$ cat config.mk
export PLATFORM = asap7
export DESIGN_NAME = fetch_unit_flat
export DESIGN_NICKNAME = d
export VERILOG_FILES = /design/src/rtl/cpu_types_pkg.sv /design/src/rtl/pipeline_pkg.sv /design/src/rtl/fetch_unit_if.sv /design/src/rtl/pipe_reg_ifid.sv /design/src/rtl/fetch_unit.sv /design/src/flat_wrapper.sv
export SDC_FILE = /design/constraint.sdc
export NUM_CORES = 1
export LEC_CHECK = 0
export ABC_AREA = 1
export BUFFER_PORTS_ARGS = -buffer_cell BUFx2_ASAP7_75t_R
export CAP_MARGIN = 20
export CELL_PAD_IN_SITES_DETAIL_PLACEMENT = 1
export CELL_PAD_IN_SITES_GLOBAL_PLACEMENT = 1
export CORE_AREA = 1 1 10.7 20.4
export CORNER = BC
export DETAILED_ROUTE_END_ITERATION = 6
export DIE_AREA = 0 0 11.7 21.4
export PLACE_DENSITY_LB_ADDON = 0.1
export SLEW_MARGIN = 25
export SYNTH_ARGS = -nofsm -noshare
export SYNTH_HDL_FRONTEND = slang
export SYNTH_SLANG_ARGS = --single-unit
$ cat constraint.sdc
# times in ps, capacitances in fF
create_clock -name CLK -period 429 [get_ports CLK]
set_input_delay 85.8 -clock CLK [delete_from_list [all_inputs] [get_ports CLK]]
set_output_delay 85.8 -clock CLK [all_outputs]
set_load 1 [all_outputs]
$ cat src/rtl/cpu_types_pkg.sv
// Shared CPU-wide types.
//   word_t   : 32-bit machine word
//   opcode_t : primary opcode field (instr[31:26]); only values the pipeline
//              front end cares about are named here
package cpu_types_pkg;

  typedef logic [31:0] word_t;

  typedef enum logic [5:0] {
    HALT = 6'h3F
  } opcode_t;

endpackage

$ cat src/rtl/pipeline_pkg.sv
// Pipeline-stage types shared by the stage registers.
//   fetch_state_t : fetch sequencer state
//   ifid_t        : IF/ID register payload (also the shape reused by ID/EX)
//   PC_STEP       : default byte increment per sequential fetch
package pipeline_pkg;
  import cpu_types_pkg::*;

  typedef enum logic {
    FETCH  = 1'b0,
    HALTED = 1'b1
  } fetch_state_t;

  typedef struct packed {
    word_t instr;
    word_t npc;
    logic  valid;
  } ifid_t;

  localparam int PC_STEP = 4;

endpackage

$ cat src/rtl/fetch_unit_if.sv
// I-side cache request/response bundle.
//   ihit  : cache -> fetch, iload valid this cycle
//   iload : cache -> fetch, instruction word at iaddr
//   iREN  : fetch -> cache, read enable
//   iaddr : fetch -> cache, byte address of the fetch
// master = fetch stage, slave = cache.
interface fetch_unit_if;
  import cpu_types_pkg::*;

  logic  ihit;
  word_t iload;
  logic  iREN;
  word_t iaddr;

  modport master (input ihit, input iload, output iREN, output iaddr);
  modport slave  (output ihit, output iload, input iREN, input iaddr);

endinterface

$ cat src/rtl/pipe_reg_ifid.sv
// IF/ID pipeline register.
//   CLK, RST : clock, synchronous active-high reset (clears everything)
//   en       : load d when high (held low by stall)
//   flush    : insert a bubble (instr=0, valid=0); wins over en
//   d, q     : ifid_t payload in/out
// A flush leaves npc untouched; it carries no meaning while valid=0.
module pipe_reg_ifid
  import pipeline_pkg::*;
(
  input  logic  CLK,
  input  logic  RST,
  input  logic  en,
  input  logic  flush,
  input  ifid_t d,
  output ifid_t q
);

  always_ff @(posedge CLK) begin
    if (RST) begin
      q <= '0;
    end else if (flush) begin
      q.instr <= '0;
      q.valid <= 1'b0;
    end else if (en) begin
      q <= d;
    end
  end

endmodule

$ cat src/rtl/fetch_unit.sv
// Instruction-fetch stage with PC, fetch sequencer and IF/ID register.
//   CLK, RST     : clock, synchronous active-high reset
//   ic           : I-cache bundle (master side): iREN/iaddr out, ihit/iload in
//   stall        : hazard unit, hold PC and IF/ID
//   redirect_en  : taken branch/jump from EX/MEM, squashes the fetch
//   redirect_pc  : branch/jump target (low two bits ignored)
//   ifid_instr   : registered instruction to decode
//   ifid_npc     : registered PC+PC_STEP of ifid_instr
//   ifid_valid   : ifid_instr is a real instruction
//   fetch_halted : HALT has been fetched, fetch frozen until a redirect
module fetch_unit
  import cpu_types_pkg::*;
#(
  parameter word_t PC_INIT = 32'h0000_0000,
  parameter int    PC_STEP = pipeline_pkg::PC_STEP
) (
  input  logic         CLK,
  input  logic         RST,
  fetch_unit_if.master ic,
  input  logic         stall,
  input  logic         redirect_en,
  input  word_t        redirect_pc,
  output word_t        ifid_instr,
  output word_t        ifid_npc,
  output logic         ifid_valid,
  output logic         fetch_halted
);

  pipeline_pkg::fetch_state_t state;
  word_t                      pc;
  word_t                      pc_seq;
  logic                       take_hit;
  logic                       is_halt;
  logic                       ifid_en;
  logic                       ifid_flush;
  pipeline_pkg::ifid_t        ifid_d;
  pipeline_pkg::ifid_t        ifid_q;

  assign ic.iREN  = (state == pipeline_pkg::FETCH);
  assign ic.iaddr = pc;

  // Modulo-2^32 increment; the top word wraps to zero silently.
  assign pc_seq = pc + 32'(PC_STEP);

  // A hit is only consumed when nothing of higher priority claims the cycle.
  assign take_hit = (state == pipeline_pkg::FETCH) && ic.ihit && !stall && !redirect_en;
  assign is_halt  = (ic.iload[31:26] == HALT);

  // Bubble whenever the register is not held and no hit is being taken:
  // covers redirects, miss cycles and every cycle spent halted.
  assign ifid_en    = ~stall;
  assign ifid_flush = redirect_en | (~stall & ~take_hit);
  assign ifid_d     = '{instr: ic.iload, npc: pc_seq, valid: 1'b1};

  pipe_reg_ifid u_ifid (
    .CLK   (CLK),
    .RST   (RST),
    .en    (ifid_en),
    .flush (ifid_flush),
    .d     (ifid_d),
    .q     (ifid_q)
  );

  assign ifid_instr = ifid_q.instr;
  assign ifid_npc   = ifid_q.npc;
  assign ifid_valid = ifid_q.valid;

  // state  | meaning
  // FETCH  | issuing reads at pc, advancing on each accepted hit
  // HALTED | HALT passed to decode; pc frozen until a redirect
  always_ff @(posedge CLK) begin
    if (RST) begin
      pc           <= PC_INIT;
      state        <= pipeline_pkg::FETCH;
      fetch_halted <= 1'b0;
    end else if (redirect_en) begin
      pc           <= redirect_pc & ~32'h3;
      state        <= pipeline_pkg::FETCH;
      fetch_halted <= 1'b0;
    end else if (take_hit) begin
      if (is_halt) begin
        state        <= pipeline_pkg::HALTED;
        fetch_halted <= 1'b1;
      end else begin
        pc <= pc_seq;
      end
    end
  end

endmodule

$ cat src/flat_wrapper.sv
// flat-port wrapper written by rule: the top's interface ports become plain ports
module fetch_unit_flat import cpu_types_pkg::*;
#(
  parameter word_t PC_INIT = 32'h0000_0000,
  parameter int    PC_STEP = pipeline_pkg::PC_STEP
)
  (CLK, RST, stall, redirect_en, redirect_pc, ifid_instr, ifid_npc, ifid_valid, fetch_halted, ic_ihit, ic_iload, ic_iREN, ic_iaddr);
  fetch_unit_if ic_i ();
  input  logic CLK;
  input  logic RST;
  input  logic stall;
  input  logic redirect_en;
  input  word_t redirect_pc;
  output word_t ifid_instr;
  output word_t ifid_npc;
  output logic ifid_valid;
  output logic fetch_halted;
  input wire logic [$bits(ic_i.ihit)-1:0] ic_ihit;
  input wire logic [$bits(ic_i.iload)-1:0] ic_iload;
  output wire logic [$bits(ic_i.iREN)-1:0] ic_iREN;
  output wire logic [$bits(ic_i.iaddr)-1:0] ic_iaddr;
  assign ic_i.ihit = ic_ihit;
  assign ic_i.iload = ic_iload;
  assign ic_iREN = ic_i.iREN;
  assign ic_iaddr = ic_i.iaddr;
  fetch_unit #(.PC_INIT(PC_INIT), .PC_STEP(PC_STEP)) u_core (.CLK(CLK), .RST(RST), .ic(ic_i), .stall(stall), .redirect_en(redirect_en), .redirect_pc(redirect_pc), .ifid_instr(ifid_instr), .ifid_npc(ifid_npc), .ifid_valid(ifid_valid), .fetch_halted(fetch_halted));
endmodule
---- Word level (Yosys, flattened, before mapping) ----
Index checks and enable logic that the tools add are counted.
cells by class
  add/sub/neg operators ................... 1
  eq/ne operators ......................... 2
  mux-type cells .......................... 3
  bitwise operators ....................... 7
  reductions and logical operators ........ 12
operators by type and width
  cell                   number
  $mux 32                3
  $add 32x3->32 const B  1
  $reduce_and 2->1       4
  $eq 6x6->1 const B     1
  $not 1->1              5
  $reduce_or 2->1        2
  $logic_and 1x1->1      3
  $logic_not 1->1        2
  $ne 2x2->1 const B     1
  $reduce_bool 2->1      1
  $and 1x1->1            1
  $or 1x1->1             1
word-level totals
  register bits ........................... 98
  output and inout port bits .............. 99
  logic and storage cells ................. 31

---- Depth between registers and ports, before layout ----
Gate-level depths: netlist (run 1).
  depth in word-level cells ............... 9
  depth in mapped cells ................... 9
  depth with buffers taken out ............ 8

---- By module ----
Synthesis (run 1) repeated with hierarchy kept, for this count alone.
unflattened totals
  cell total of the unflattened synthesis .. 729
  area, all modules ....................... 89.200 µm²
by module, submodules not included
  module         instances  cells each  area each (µm²)
  pipe_reg_ifid  1          356         46.787
  fetch_unit     1          373         42.413

---- Least setup slack after synthesis (run 1) ----
OpenSTA, ideal clock, no wires.
  path type ............................... input -> register
  from .................................... input ic_ihit
  to ...................................... register u_core.pc[12], in the netlist u_core.ic.iaddr[12]
  library setup time ...................... 13.9 ps
  arrival ................................. 198.6 ps
  required time ........................... 415.1 ps
  setup slack ............................. 216.5 ps
  cell stages on the path ................. 7
  path buffers ............................ 2
  cells stage by stage .................... AND2x2 NAND2x1 AOI211x1 BUFx3 BUFx6f OAI21x1 AOI21x1
between the ends
  longest elaborated chain between the ends .. 5
RTL lines
  what                                RTL line            source
  from (decl)                         flat_wrapper.sv:18  input wire logic [$bits(ic_i.ihit)-1:0] ic_ihit;
  $logic_and 1x1->1 (3 in series)     fetch_unit.sv:46    assign take_hit = (state == pipeline_pkg::FETCH) && ic.ihit && !stall && !redirect_en;
  $reduce_bool 2->1 (no source line)  -
  $reduce_and 2->1 (no source line)   -
  to (signal assigned)                fetch_unit.sv:77    pc <= redirect_pc & ~32'h3;
  to (signal assigned)                fetch_unit.sv:85    pc <= pc_seq;
  to (decl)                           fetch_unit.sv:30    word_t pc;
Every way passes these cells.
A chain may end at the register's enable or synchronous reset.

---- Final worst setup path (run 1) ----
  from .................................... input RST
  to ...................................... register u_core.u_ifid.q[42] (netlist name)
between the ends
  longest elaborated chain between the ends .. 1
RTL lines
  what                              RTL line             source
  from (decl)                       flat_wrapper.sv:10   input logic RST;
  $reduce_or 2->1 (no source line)  -
  to (decl)                         pipe_reg_ifid.sv:15  output ifid_t q
Every way passes these cells.

==> results of run 1 <==
==> path summary, 6_finish.rpt <==
path                            depth (start not counted)                              from  slack [ps]                                to
worst max register to register                          6         u_core.state$_SDFFE_PP0P_         196   u_core.u_ifid.q[3]$_SDFFE_PP0P_
worst min-delay path                                    2  u_core.u_ifid.q[29]$_SDFFE_PP0P_          46  u_core.u_ifid.q[29]$_SDFFE_PP0P_
worst max-delay path                                    4                               RST         161  u_core.u_ifid.q[42]$_SDFFE_PP0N_
worst min register to register                          2  u_core.u_ifid.q[29]$_SDFFE_PP0P_          46  u_core.u_ifid.q[29]$_SDFFE_PP0P_
==> layout by cell type, fill, tap and decap left out, types with 2 or more instances in the layout <==
cell type  netlist  routed
AND2x2          72      72
AND3x1           2       2
AND4x1           2       2
AO21x1          52      52
AO31x2           4       4
AOI21x1         81      81
BUFx12           0       2
BUFx2           31     163
BUFx3            5       5
BUFx4            0       9
BUFx4f           0       2
DFFHQNx1        94      94
INVx1          109     108
INVx2            3       4
NAND2x1         65      65
NAND2x2          6       6
NAND3x1         11      11
NOR2x1          80      80
NOR2x2           6       6
NOR3x1           3       3
OA21x2          29      29
OAI21x1         11      11
TIELOx1          1       4
XOR2x2          10      10
==> sequential cells by signal, summed over array words and instances, names as in the netlist <==
register,count
u_core.ic.iaddr,30
u_core.state,1
u_core.u_ifid.q,63
==> cell families (layout without fill, tap and decap cells) <==
kind of cell           after synthesis  after routing  synth area share
AND/OR/NAND/NOR                    248            248             0.293
AO/OA/AOI/OAI                      179            179             0.243
buffers and inverters              151            295            0.0999
flip-flops                          94             94             0.342
XOR/XNOR                            11             11            0.0222
other                                1              4          0.000546
==> stage by stage <==
step	power [mW]	utilization	hold WS (ps)	instances
3_3_place_gp	0.504	0.505	45.6	957
5_1_grt	0.725	0.515	47.4	973
4_1_cts	0.710	0.515	45.9	973
6_report	0.704	0.515	45.7	973
2_1_floorplan	0.467	-	44.1	687
3_5_place_dp	0.506	0.505	45.5	957
==> synth_stat cells (2+ instances only) <==
master      n  area share
AOI21x1    81        0.12
XOR2x2     10       0.020
NAND2x1    65       0.071
AND2x2     72       0.079
AO31x2      4       0.012
INVx2       3      0.0022
INVx1     109       0.059
NOR2x2      6       0.011
NOR2x1     80       0.087
NAND3x1    11       0.022
AND3x1      2      0.0022
AO21x1     52       0.057
DFFHQNx1   94        0.34
OAI21x1    11       0.016
BUFx2      31       0.028
AND4x1      2      0.0025
BUFx6f      2      0.0036
NAND2x2     6       0.011
OA21x2     29       0.037
BUFx3       5      0.0055
NOR3x1      3      0.0060
==> critical path, cell delays in order <==
cell	delay [ps]
BUFx2	36
INVx1	61
OA211x2	80
AND2x2	30
==> power breakdown <==
group          internal (mW)  leakage [nW]  switching, mW
Sequential             0.346          15.3         0.0141
Clock                  0.101          1.48          0.112
Combinational         0.0618          39.1         0.0696
==> metal layers <==
layer,up-vias,wire [um],GRT usage
M2,3020,593,0.159
M6,0,0,0
M1,2388,-,-
M4,97,147,0.0370
M5,0,84,0.0332
M3,241,1180,0.246
M7,-,0,0
==> final cells by class <==
class                   count  area, um2
fillers                  1427       89.8
multi-input cells         438       44.7
flip-flops and latches     94       27.4
repair buffers            166       12.2
inverters                 113       5.03
well taps                 142       4.14
clock buffers              15       1.76
tie cells                   4      0.175
clock inverters             1      0.102
==> run_results.csv, run 1 <==
group,metric,value,unit
status,status,"completed",
sta,slew_viol_final,0,
logic_synthesis,synthArstFlopShare,0,
setup_path,endpoint_kind,"flop",
die,num_io_pins,168,
cells_and_area,design_area,95.5,um2
cts,cts_root_buffer,"BUFx4",
global_route,grt_pass1_wl,3100,um
cells_and_area,area_growth,19.1,%
sta,final-hold-violation-count,0,
setup_path,critPathMaxFanout,33,
die,start_util,0.433,
cells_and_area,num-nets-final,895,
placed_design,dp_hpwl,1650,um
logic_synthesis,ys_ff_latch,94,
sta,rsz0062_at_grt,"false",
sta,setup_viol,0,
global_route,grt_pass1_vias,6129,
placed_design,pre_cts_ws,104,ps
setup_path,critPathKind,"input port to flop",
logic_synthesis,ys_types,27,
worst_hold_path,hold_class,"flop to flop",
setup_path,worstPathRequired,477,ps
die,core,185,um2
sta,clock_skew,4.42,ps
placed_design,portBuffers,161,
detailed_routing,via_per_inst,5.91,
detailed_routing,dr_total_vias,5746,
die,die_x,11.7,um
cts,h-tree-depth,3,
placed_design,gp_congestion,0.543,
sta,min_period,268,ps
cts,cts_inserted_buffers,9,
sta,layout_setup_ws,161,ps
cts,cts_sinks,94,
global_route,grt.total_usage,0.0995,
logic_synthesis,synth_cells,684,
cts,postCtsSetupRepairBufs,0,
sta,relSlewSlack,0.493,
logic_synthesis,syn_area_per_cell,0.117,um2
pwr,leakage,56.0,nW
cts,cts_hold_buf,0,
setup_path,startpoint_type,"input port",
cts,cts_resized,0,
pwr,p_per_area,7370,mW/mm2
sta,tightest_slew,162,ps
setup_path,arrival,316,ps
logic_synthesis,synth_flop_cell,"DFFHQNx1",
global_route,grt_start_max_net_pins,66,
pwr,ir_drop,0.00195,V
detailed_routing,drt-total-wl,2000,um
placed_design,place_area,93.6,um2
detailed_routing,wl_per_cell,2.06,um
sta,period_share,0.626,
detailed_routing,post-route-drc-count,0,
logic_synthesis,syn_area,80.2,um2
cells_and_area,layout-drive-gt1-share,0.379,
detailed_routing,ant_nets,0,
detailed_routing,detailedRoute.firstIterationViolations,87,
cts,clkLatencyLatePin,50,ps
sta,timing.fmax,3730,MHz
cells_and_area,diodes,0,
cts,cts_tree,"built",
sta,setup_tns,0,ps
global_route,grt-ovfl-total,0,
flow_run,maxCapViolCount,0,
die,die_h,21.4,um
logic_synthesis,ys_warn_count,1,
die,die_area,250,um2
die,fp-row-count,71,
detailed_routing,drtPass1Iterations,5,
cts,path_clk_slew,21,ps
logic_synthesis,seq_area_frac_synth,0.342,
cts,clock_path_buffers,2,
Power figures use the tool's default switching activity.
==> inputs of run 2 (changes only) <==
--- a/config.mk
+++ b/config.mk
@@ -10,10 +10,10 @@
 export CAP_MARGIN = 20
 export CELL_PAD_IN_SITES_DETAIL_PLACEMENT = 1
 export CELL_PAD_IN_SITES_GLOBAL_PLACEMENT = 1
-export CORE_AREA = 1 1 10.7 20.4
+export CORE_AREA = 1 1 11.6 22.2
 export CORNER = BC
 export DETAILED_ROUTE_END_ITERATION = 6
-export DIE_AREA = 0 0 11.7 21.4
+export DIE_AREA = 0 0 12.6 23.2
 export PLACE_DENSITY_LB_ADDON = 0.1
 export SLEW_MARGIN = 25
 export SYNTH_ARGS = -nofsm -noshare
==> constraint.sdc (replaced) <==
# times in ps, capacitances in fF
create_clock -name CLK -period 230 [get_ports CLK]
set_input_delay 46 -clock CLK [delete_from_list [all_inputs] [get_ports CLK]]
set_output_delay 46 -clock CLK [all_outputs]
set_load 1 [all_outputs]
==> run 2 against run 1 <==
  * Setup slack got worse by 130 ps
  * Core utilization decreased by 7.8 points
  * Final cell count increased by 2.0%
  * Non-clock buffer count increased by 5
  * Critical endpoint is now u_core.u_ifid.q[22]$_SDFFE_PP0P_
  * Largest cell class unchanged
  * Highest routed layer unchanged
==> run_results.csv, run 2 (synthesis gave the netlist of run 1 again) <==
group,metric,value,unit
setup_path,critPathMaxFanout,5,
cells_and_area,diodes,0,
global_route,grt-ovfl-total,0,
die,start_util,0.361,
setup_path,arrival,240,ps
cts,cts_hold_buf,0,
cts,cts_inserted_buffers,9,
sta,min_period,201,ps
pwr,switching_share,0.287,
global_route,grt_start_max_net_pins,66,
pwr,finalPower,1.31,mW
pwr,leakage,57.1,nW
cells_and_area,fill_cells,1549,
cts,h-tree-depth,3,
cells_and_area,num-nets-final,900,
detailed_routing,ant_nets,0,
cells_and_area,largest_reg_flops,63,
setup_path,r2r_setup_slack,29,ps
cts,path_clk_slew,22,ps
pwr,p_int,0.937,mW
setup_path,startpoint_type,"flop",
global_route,grt_pass1_vias,5778,
pwr,pwr-share-clk,0.302,
pwr,switchingPower,0.377,mW
setup_path,rr_startpoint,"u_core.ic.iaddr[2]$_SDFFE_PP0P_",
cells_and_area,final_core_util,0.437,
detailed_routing,drt-total-wl,1920,um
setup_path,endpoint_kind,"flop",
setup_path,critPathKind,"flop to flop",
detailed_routing,dr_total_vias,5783,
cts,cts_root_buffer,"BUFx4",
flow_run,maxCapViolCount,0,
sta,timing.fmax,4990,MHz
sta,slew_viol_final,0,
worst_hold_path,hold_class,"input port to flop",
detailed_routing,wl_per_cell,1.93,um
placed_design,gp_congestion,0.532,
detailed_routing,post-route-drc-count,0,
status,status,"completed",
cts,clock_path_buffers,2,
setup_path,critPathLaunch,"u_core.ic.iaddr[2]$_SDFFE_PP0P_",
sta,rsz0062_at_grt,"false",
cts,postCtsSetupRepairBufs,0,
sta,final-hold-violation-count,0,
cells_and_area,final_common_cell,"BUFx2",
sta,tightest_slew,100,ps
die,num_io_pins,168,
setup_path,slowest_delay,56,ps
setup_path,worstRegToRegCells,8,
pwr,combPwrFrac,0.188,
setup_path,worstPathRequired,269,ps
sta,setup_viol,0,
pwr,p_seq_frac,0.510,
detailed_routing,detailedRoute.firstIterationViolations,61,
sta,clock_skew,3.38,ps
global_route,grt_pass1_wl,3000,um
cells_and_area,regMostFlops,"u_core.u_ifid.q",
die,die_x,12.6,um
cells_and_area,layout-drive-gt1-share,0.383,
cells_and_area,area_growth,20.9,%
cts,clkLatencyLatePin,51,ps
detailed_routing,via_per_inst,5.83,
placed_design,portBuffers,161,
pwr,p_per_area,13600,mW/mm2
die,core,222,um2
sta,relSlewSlack,0.687,
sta,period_share,0.872,
setup_path,cp-endpoint,"u_core.u_ifid.q[22]$_SDFFE_PP0P_",
setup_path,crit_chain,"NOR2x2, NAND2x2, NOR2x2, NAND2x2, INVx3, AOI21x1, NOR2x1, AOI21x1",
die,fp-row-count,78,
cts,cts_sinks,94,
pwr,ir_drop,0.00508,V
cts,cts_tree,"built",
global_route,grt.total_usage,0.0813,
setup_path,crit_path_top_delay_cell,"DFFHQNx1",
placed_design,dp_hpwl,1500,um
detailed_routing,drtPass1Iterations,3,
sta,setup_tns,0,ps
cts,cts_resized,0,
die,die_area,292,um2
die,die_h,23.2,um
cells_and_area,layout_common_cells,"BUFx2 (161), INVx1 (108), DFFHQNx1 (94)",
setup_path,r2r-end,"u_core.u_ifid.q[22]$_SDFFE_PP0P_",
run 2: cell types whose count changed in the layout (fill, tap and decap cells not counted):
cell    before  now
BUFx24       0    1
BUFx2      163  161
BUFx3        5    4
BUFx6f       0    5
BUFx4f       2    1
INVx3        1    4
run 2: routing by layer:
layer / GRT usage / vias up / wire length (um)
M1: - / 2398 / -
M2: 0.183 / 3073 / 817
M3: 0.154 / 232 / 859
M4: 0.0296 / 80 / 133
M5: 0.0336 / 0 / 105
M6: 0 / 0 / 0
M7: 0 / - / 0
run 2: worst min-delay path by stage:
stage,start,to,slack (ps),cells past startpoint
CTS,ic_iload[1],u_core.u_ifid.q[34]$_SDFFE_PP0N_,14,3
floorplan,u_core.u_ifid.q[13]$_SDFFE_PP0P_,u_core.u_ifid.q[13]$_SDFFE_PP0P_,44,2
global placement,u_core.u_ifid.q[23]$_SDFFE_PP0P_,u_core.u_ifid.q[23]$_SDFFE_PP0P_,45,2
detailed placement,u_core.u_ifid.q[31]$_SDFFE_PP0P_,u_core.u_ifid.q[31]$_SDFFE_PP0P_,45,2
global route,ic_iload[8],u_core.u_ifid.q[41]$_SDFFE_PP0N_,13,3
finish,ic_iload[8],u_core.u_ifid.q[41]$_SDFFE_PP0N_,17,3
run 2: final cells by class:
type	count	area (um2)	share of cell area
flip-flops and latches	94	27.4	0.283
inverters	113	5.03	0.0519
multi-input cells	438	44.7	0.461
clock inverters	4	0.321	0.00331
tie cells	4	0.175	0.00180
well taps	156	4.55	0.0469
repair buffers	171	13.3	0.137
clock buffers	12	1.50	0.0155
run 2: worst max-delay path, delay by kind of cell (launching register included):
| family | cells | cell delay [ps] |
|---|---|---|
| AO/OA/AOI/OAI | 2 | 24 |
| buffers and inverters | 1 | 10 |
| flip-flops | 1 | 56 |
| AND/OR/NAND/NOR | 5 | 95 |
run 2: power groups by stage:
stage | combinational (mW) | clock [mW] | sequential (mW)
2_1_floorplan | 0.181 | 0 | 0.691
5_1_grt | 0.262 | 0.426 | 0.673
3_5_place_dp | 0.250 | 0 | 0.695
3_3_place_gp | 0.250 | 0 | 0.695
4_1_cts | 0.251 | 0.407 | 0.671
6_report | 0.247 | 0.397 | 0.671
run 2: per-stage QoR:
stage	hold WS [ps]	setup slack, ps	area [um2]	instances
after floorplan	44.1	48.6	80.3	687
after global routing	12.8	20.5	96.9	992
after detailed placement	45.3	26.1	95.1	976
after CTS	14.5	29.0	96.9	992
after global placement	45.4	25.1	95.1	976
final	17.0	29.5	96.9	992
==> inputs of run 3 (changes only) <==
--- a/config.mk
+++ b/config.mk
@@ -10,12 +10,14 @@
 export CAP_MARGIN = 20
 export CELL_PAD_IN_SITES_DETAIL_PLACEMENT = 1
 export CELL_PAD_IN_SITES_GLOBAL_PLACEMENT = 1
-export CORE_AREA = 1 1 11.6 22.2
+export CORE_AREA = 1 1 12 23
 export CORNER = BC
 export DETAILED_ROUTE_END_ITERATION = 6
-export DIE_AREA = 0 0 12.6 23.2
+export DIE_AREA = 0 0 13 24
 export PLACE_DENSITY_LB_ADDON = 0.1
 export SLEW_MARGIN = 25
 export SYNTH_ARGS = -nofsm -noshare
 export SYNTH_HDL_FRONTEND = slang
+export SYNTH_HIERARCHICAL = 1
+export SYNTH_MINIMUM_KEEP_SIZE = 0
 export SYNTH_SLANG_ARGS = --single-unit
==> run 3 against run 2 <==
  * Combinational power rose by 11%
  * Wire length rose by 13%
  * Largest cell class unchanged
  * Non-clock buffer count rose by 14
  * Register-to-register slack got worse by 11 ps
  * Sequential power rose by 1%
  * Maximum frequency fell by 5.3%
  * Synthesized cell count rose by 6.6%
  * Global-route usage rose by 0.56 points
  * Setup slack got worse by 11 ps
  * Flip-flop and latch count rose by 2
  * Highest routed layer unchanged
  * First-iteration DRC count fell by 28%
  * Cell area rose by 10%
==> run_results.csv, run 3 <==
group,metric,value,unit
cells_and_area,num-nets-final,952,
sta,setup_viol,0,
sta,tightest_slew,104,ps
placed_design,dp_hpwl,1780,um
cts,cts_sinks,96,
cts,path_clk_slew,15,ps
logic_synthesis,syn_area,89.2,um2
cells_and_area,regMostFlops,"u_core/u_ifid/q",
worst_hold_path,min_delay_path_depth,2,
cells_and_area,layout-drive-gt1-share,0.401,
detailed_routing,post-route-drc-count,0,
pwr,leakage,65.2,nW
detailed_routing,drt-total-wl,2170,um
pwr,p_per_area,14300,mW/mm2
logic_synthesis,synth_top_area_frac,0.314,
setup_path,slowest_delay,50,ps
sta,setup_tns,0,ps
logic_synthesis,ys_types,28,
cts,postCtsSetupRepairBufs,0,
setup_path,crit_buf_inv,1,
detailed_routing,wl_m4,161,um
cts,cts_tree,"built",
detailed_routing,wl_per_cell,2.06,um
cts,h-tree-depth,3,
pwr,ir_drop,0.00975,V
cells_and_area,design_area,107,um2
sta,relSlewSlack,0.675,
detailed_routing,ant_nets,0,
cts,cts_hold_buf,0,
cells_and_area,layout_common_cells,"BUFx2 (164), INVx1 (111), DFFHQNx1 (96)",
placed_design,place_area,104,um2
die,num_io_pins,168,
setup_path,rr_startpoint,"u_core/ic.iaddr[7]$_SDFFE_PP0P_",
cts,clock_path_buffers,2,
die,fp-row-count,81,
global_route,grt.total_usage,0.0868,
sta,slew_viol_final,0,
setup_path,crit_family,"simple AND/OR/NAND/NOR gates",
setup_path,worstRegToRegCells,9,
logic_synthesis,synth_flop_cell,"DFFHQNx1",
die,start_util,0.372,
status,status,"completed",
detailed_routing,dr_total_vias,6103,
detailed_routing,drtPass1Iterations,4,
setup_path,arrival,244,ps
setup_path,endpoint_kind,"flop",
cts,cts_inserted_buffers,9,
logic_synthesis,synth_cells,729,
logic_synthesis,synthArstFlopShare,0,
sta,period_share,0.920,
cts,cts_root_buffer,"BUFx8",
setup_path,crit_chain,"NOR2x1, NAND2x1, NOR2x2, NAND2x2, INVx1, NAND2x1, AND2x2, NAND3x1, AOI21x1",
setup_path,r2r-end,"u_core/u_ifid/q[21]$_SDFFE_PP0P_",
logic_synthesis,ys_warn_count,34,
detailed_routing,top_layer,"M5",
setup_path,r2r_setup_slack,18,ps
detailed_routing,m3_length,1200,um
global_route,grt_pass1_vias,6346,
cells_and_area,final_common_cell,"BUFx2",
worst_hold_path,hold_class,"input port to flop",
placed_design,gp_congestion,0.546,
detailed_routing,wl_m2,741,um
sta,timing.fmax,4720,MHz
die,core,240,um2
global_route,grt_start_max_net_pins,67,
cts,cts_resized,0,
die,die_area,312,um2
setup_path,critPathKind,"flop to flop",
sta,layout_setup_ws,18.3,ps
cells_and_area,largest_reg_flops,65,
logic_synthesis,synth_common_cells,"INVx1 (112), DFFHQNx1 (96), AOI21x1 (94), AND2x2 (78), NOR2x1 (73)",
logic_synthesis,synth.area.top_cells,"DFFHQNx1 (31%), AOI21x1 (12%), NAND3x1 (8.1%)",
setup_path,crit_path_top_delay_cell,"DFFHQNx1",
logic_synthesis,seq_area_frac_synth,0.314,
logic_synthesis,ys_ff_latch,96,
placed_design,portBuffers,163,
die,die_h,24,um
detailed_routing,via_per_inst,5.81,
cells_and_area,diodes,0,
cts,clkLatencyLatePin,44,ps
sta,clock_skew,2.67,ps
flow_run,maxCapViolCount,0,
worst_hold_path,min_to,"u_core/ic.iaddr[12]$_SDFFE_PP0P_",
worst_hold_path,hp-start,"RST",
sta,rsz0062_at_grt,"false",
placed_design,pre_cts_ws,21.8,ps
logic_synthesis,yosysTopAreaCell,"DFFHQNx1",
logic_synthesis,syn_area_per_cell,0.122,um2
sta,whs,15.8,ps
setup_path,worstPathRequired,262,ps
sta,final-hold-violation-count,0,
die,die_x,13,um
global_route,grt-ovfl-total,0,
cells_and_area,area_growth,20.0,%
setup_path,critPathMaxFanout,4,
sta,min_period,212,ps
setup_path,crit_top_cell,"NAND2x1",
logic_synthesis,yosysMostFrequentCell,"INVx1",
global_route,grt_pass1_wl,3380,um
detailed_routing,detailedRoute.firstIterationViolations,44,
setup_path,startpoint_type,"flop",
run 3: metrics by stage:
stage	cells	power, mW	utilization
5_1_grt	1050	1.58	0.447
2_1_floorplan	732	0.909	-
4_1_cts	1050	1.55	0.447
3_5_place_dp	1034	0.976	0.434
6_report	1050	1.53	0.447
3_3_place_gp	1034	0.973	0.434
run 3: cells by family (layout without fill, tap and decap cells):
| kind of cell | after synthesis | count (layout) | share of synthesized area |
|---|---|---|---|
| buffers and inverters | 160 | 316 | 0.104 |
| xor gates and xnor gates | 15 | 15 | 0.0270 |
| DFF | 96 | 96 | 0.314 |
| other | 2 | 5 | 0.000981 |
| AOI/OAI and AO/OA | 178 | 178 | 0.231 |
| and+or+nand+nor | 278 | 278 | 0.323 |
run 3: worst reg2reg max path: stages (launching register included):
cell,delay (ps)
DFFHQNx1,50
NOR2x1,23
NAND2x1,18
NOR2x2,19
NAND2x2,18
INVx1,15
NAND2x1,16
AND2x2,22
NAND3x1,11
AOI21x1,11
run 3: per-layer routing:
layer	global-route usage	vias up
M7	0	-
M6	0	0
M5	0.0234	0
M4	0.0350	56
M3	0.200	225
M2	0.159	3255
M1	-	2567
run 3: layout make-up:
type | count | area (um2)
Fill cell | 1653 | 133
Multi-Input combinational cell | 471 | 51.8
Sequential cell | 96 | 28.0
Timing Repair Buffer | 185 | 14.2
Inverter | 115 | 5.13
Tap cell | 162 | 4.72
Clock buffer | 14 | 2.87
Tie cell | 5 | 0.219
Clock inverter | 2 | 0.146
run 3: worst max path at each step:
| stage | start | endpoint | slack (ps) | depth (start not counted) |
|---|---|---|---|---|
| 2_1_floorplan | u_core/ic.iaddr[2]$_SDFFE_PP0P_ | u_core/u_ifid/q[25]$_SDFFE_PP0P_ | 22 | 9 |
| 3_3_place_gp | u_core/ic.iaddr[13]$_SDFFE_PP0P_ | u_core/u_ifid/q[21]$_SDFFE_PP0P_ | 22 | 9 |
| 3_5_place_dp | u_core/ic.iaddr[7]$_SDFFE_PP0P_ | u_core/u_ifid/q[21]$_SDFFE_PP0P_ | 22 | 9 |
| 4_1_cts | u_core/ic.iaddr[7]$_SDFFE_PP0P_ | u_core/u_ifid/q[21]$_SDFFE_PP0P_ | 19 | 9 |
| 5_1_grt | u_core/ic.iaddr[7]$_SDFFE_PP0P_ | u_core/u_ifid/q[21]$_SDFFE_PP0P_ | 13 | 9 |
| 6_report | u_core/ic.iaddr[7]$_SDFFE_PP0P_ | u_core/u_ifid/q[21]$_SDFFE_PP0P_ | 18 | 9 |
run 3: power breakdown:
part	internal [mW]	switching [mW]
Clock	0.342	0.237
Sequential	0.657	0.0223
Combinational	0.117	0.155
Total	1.12	0.414
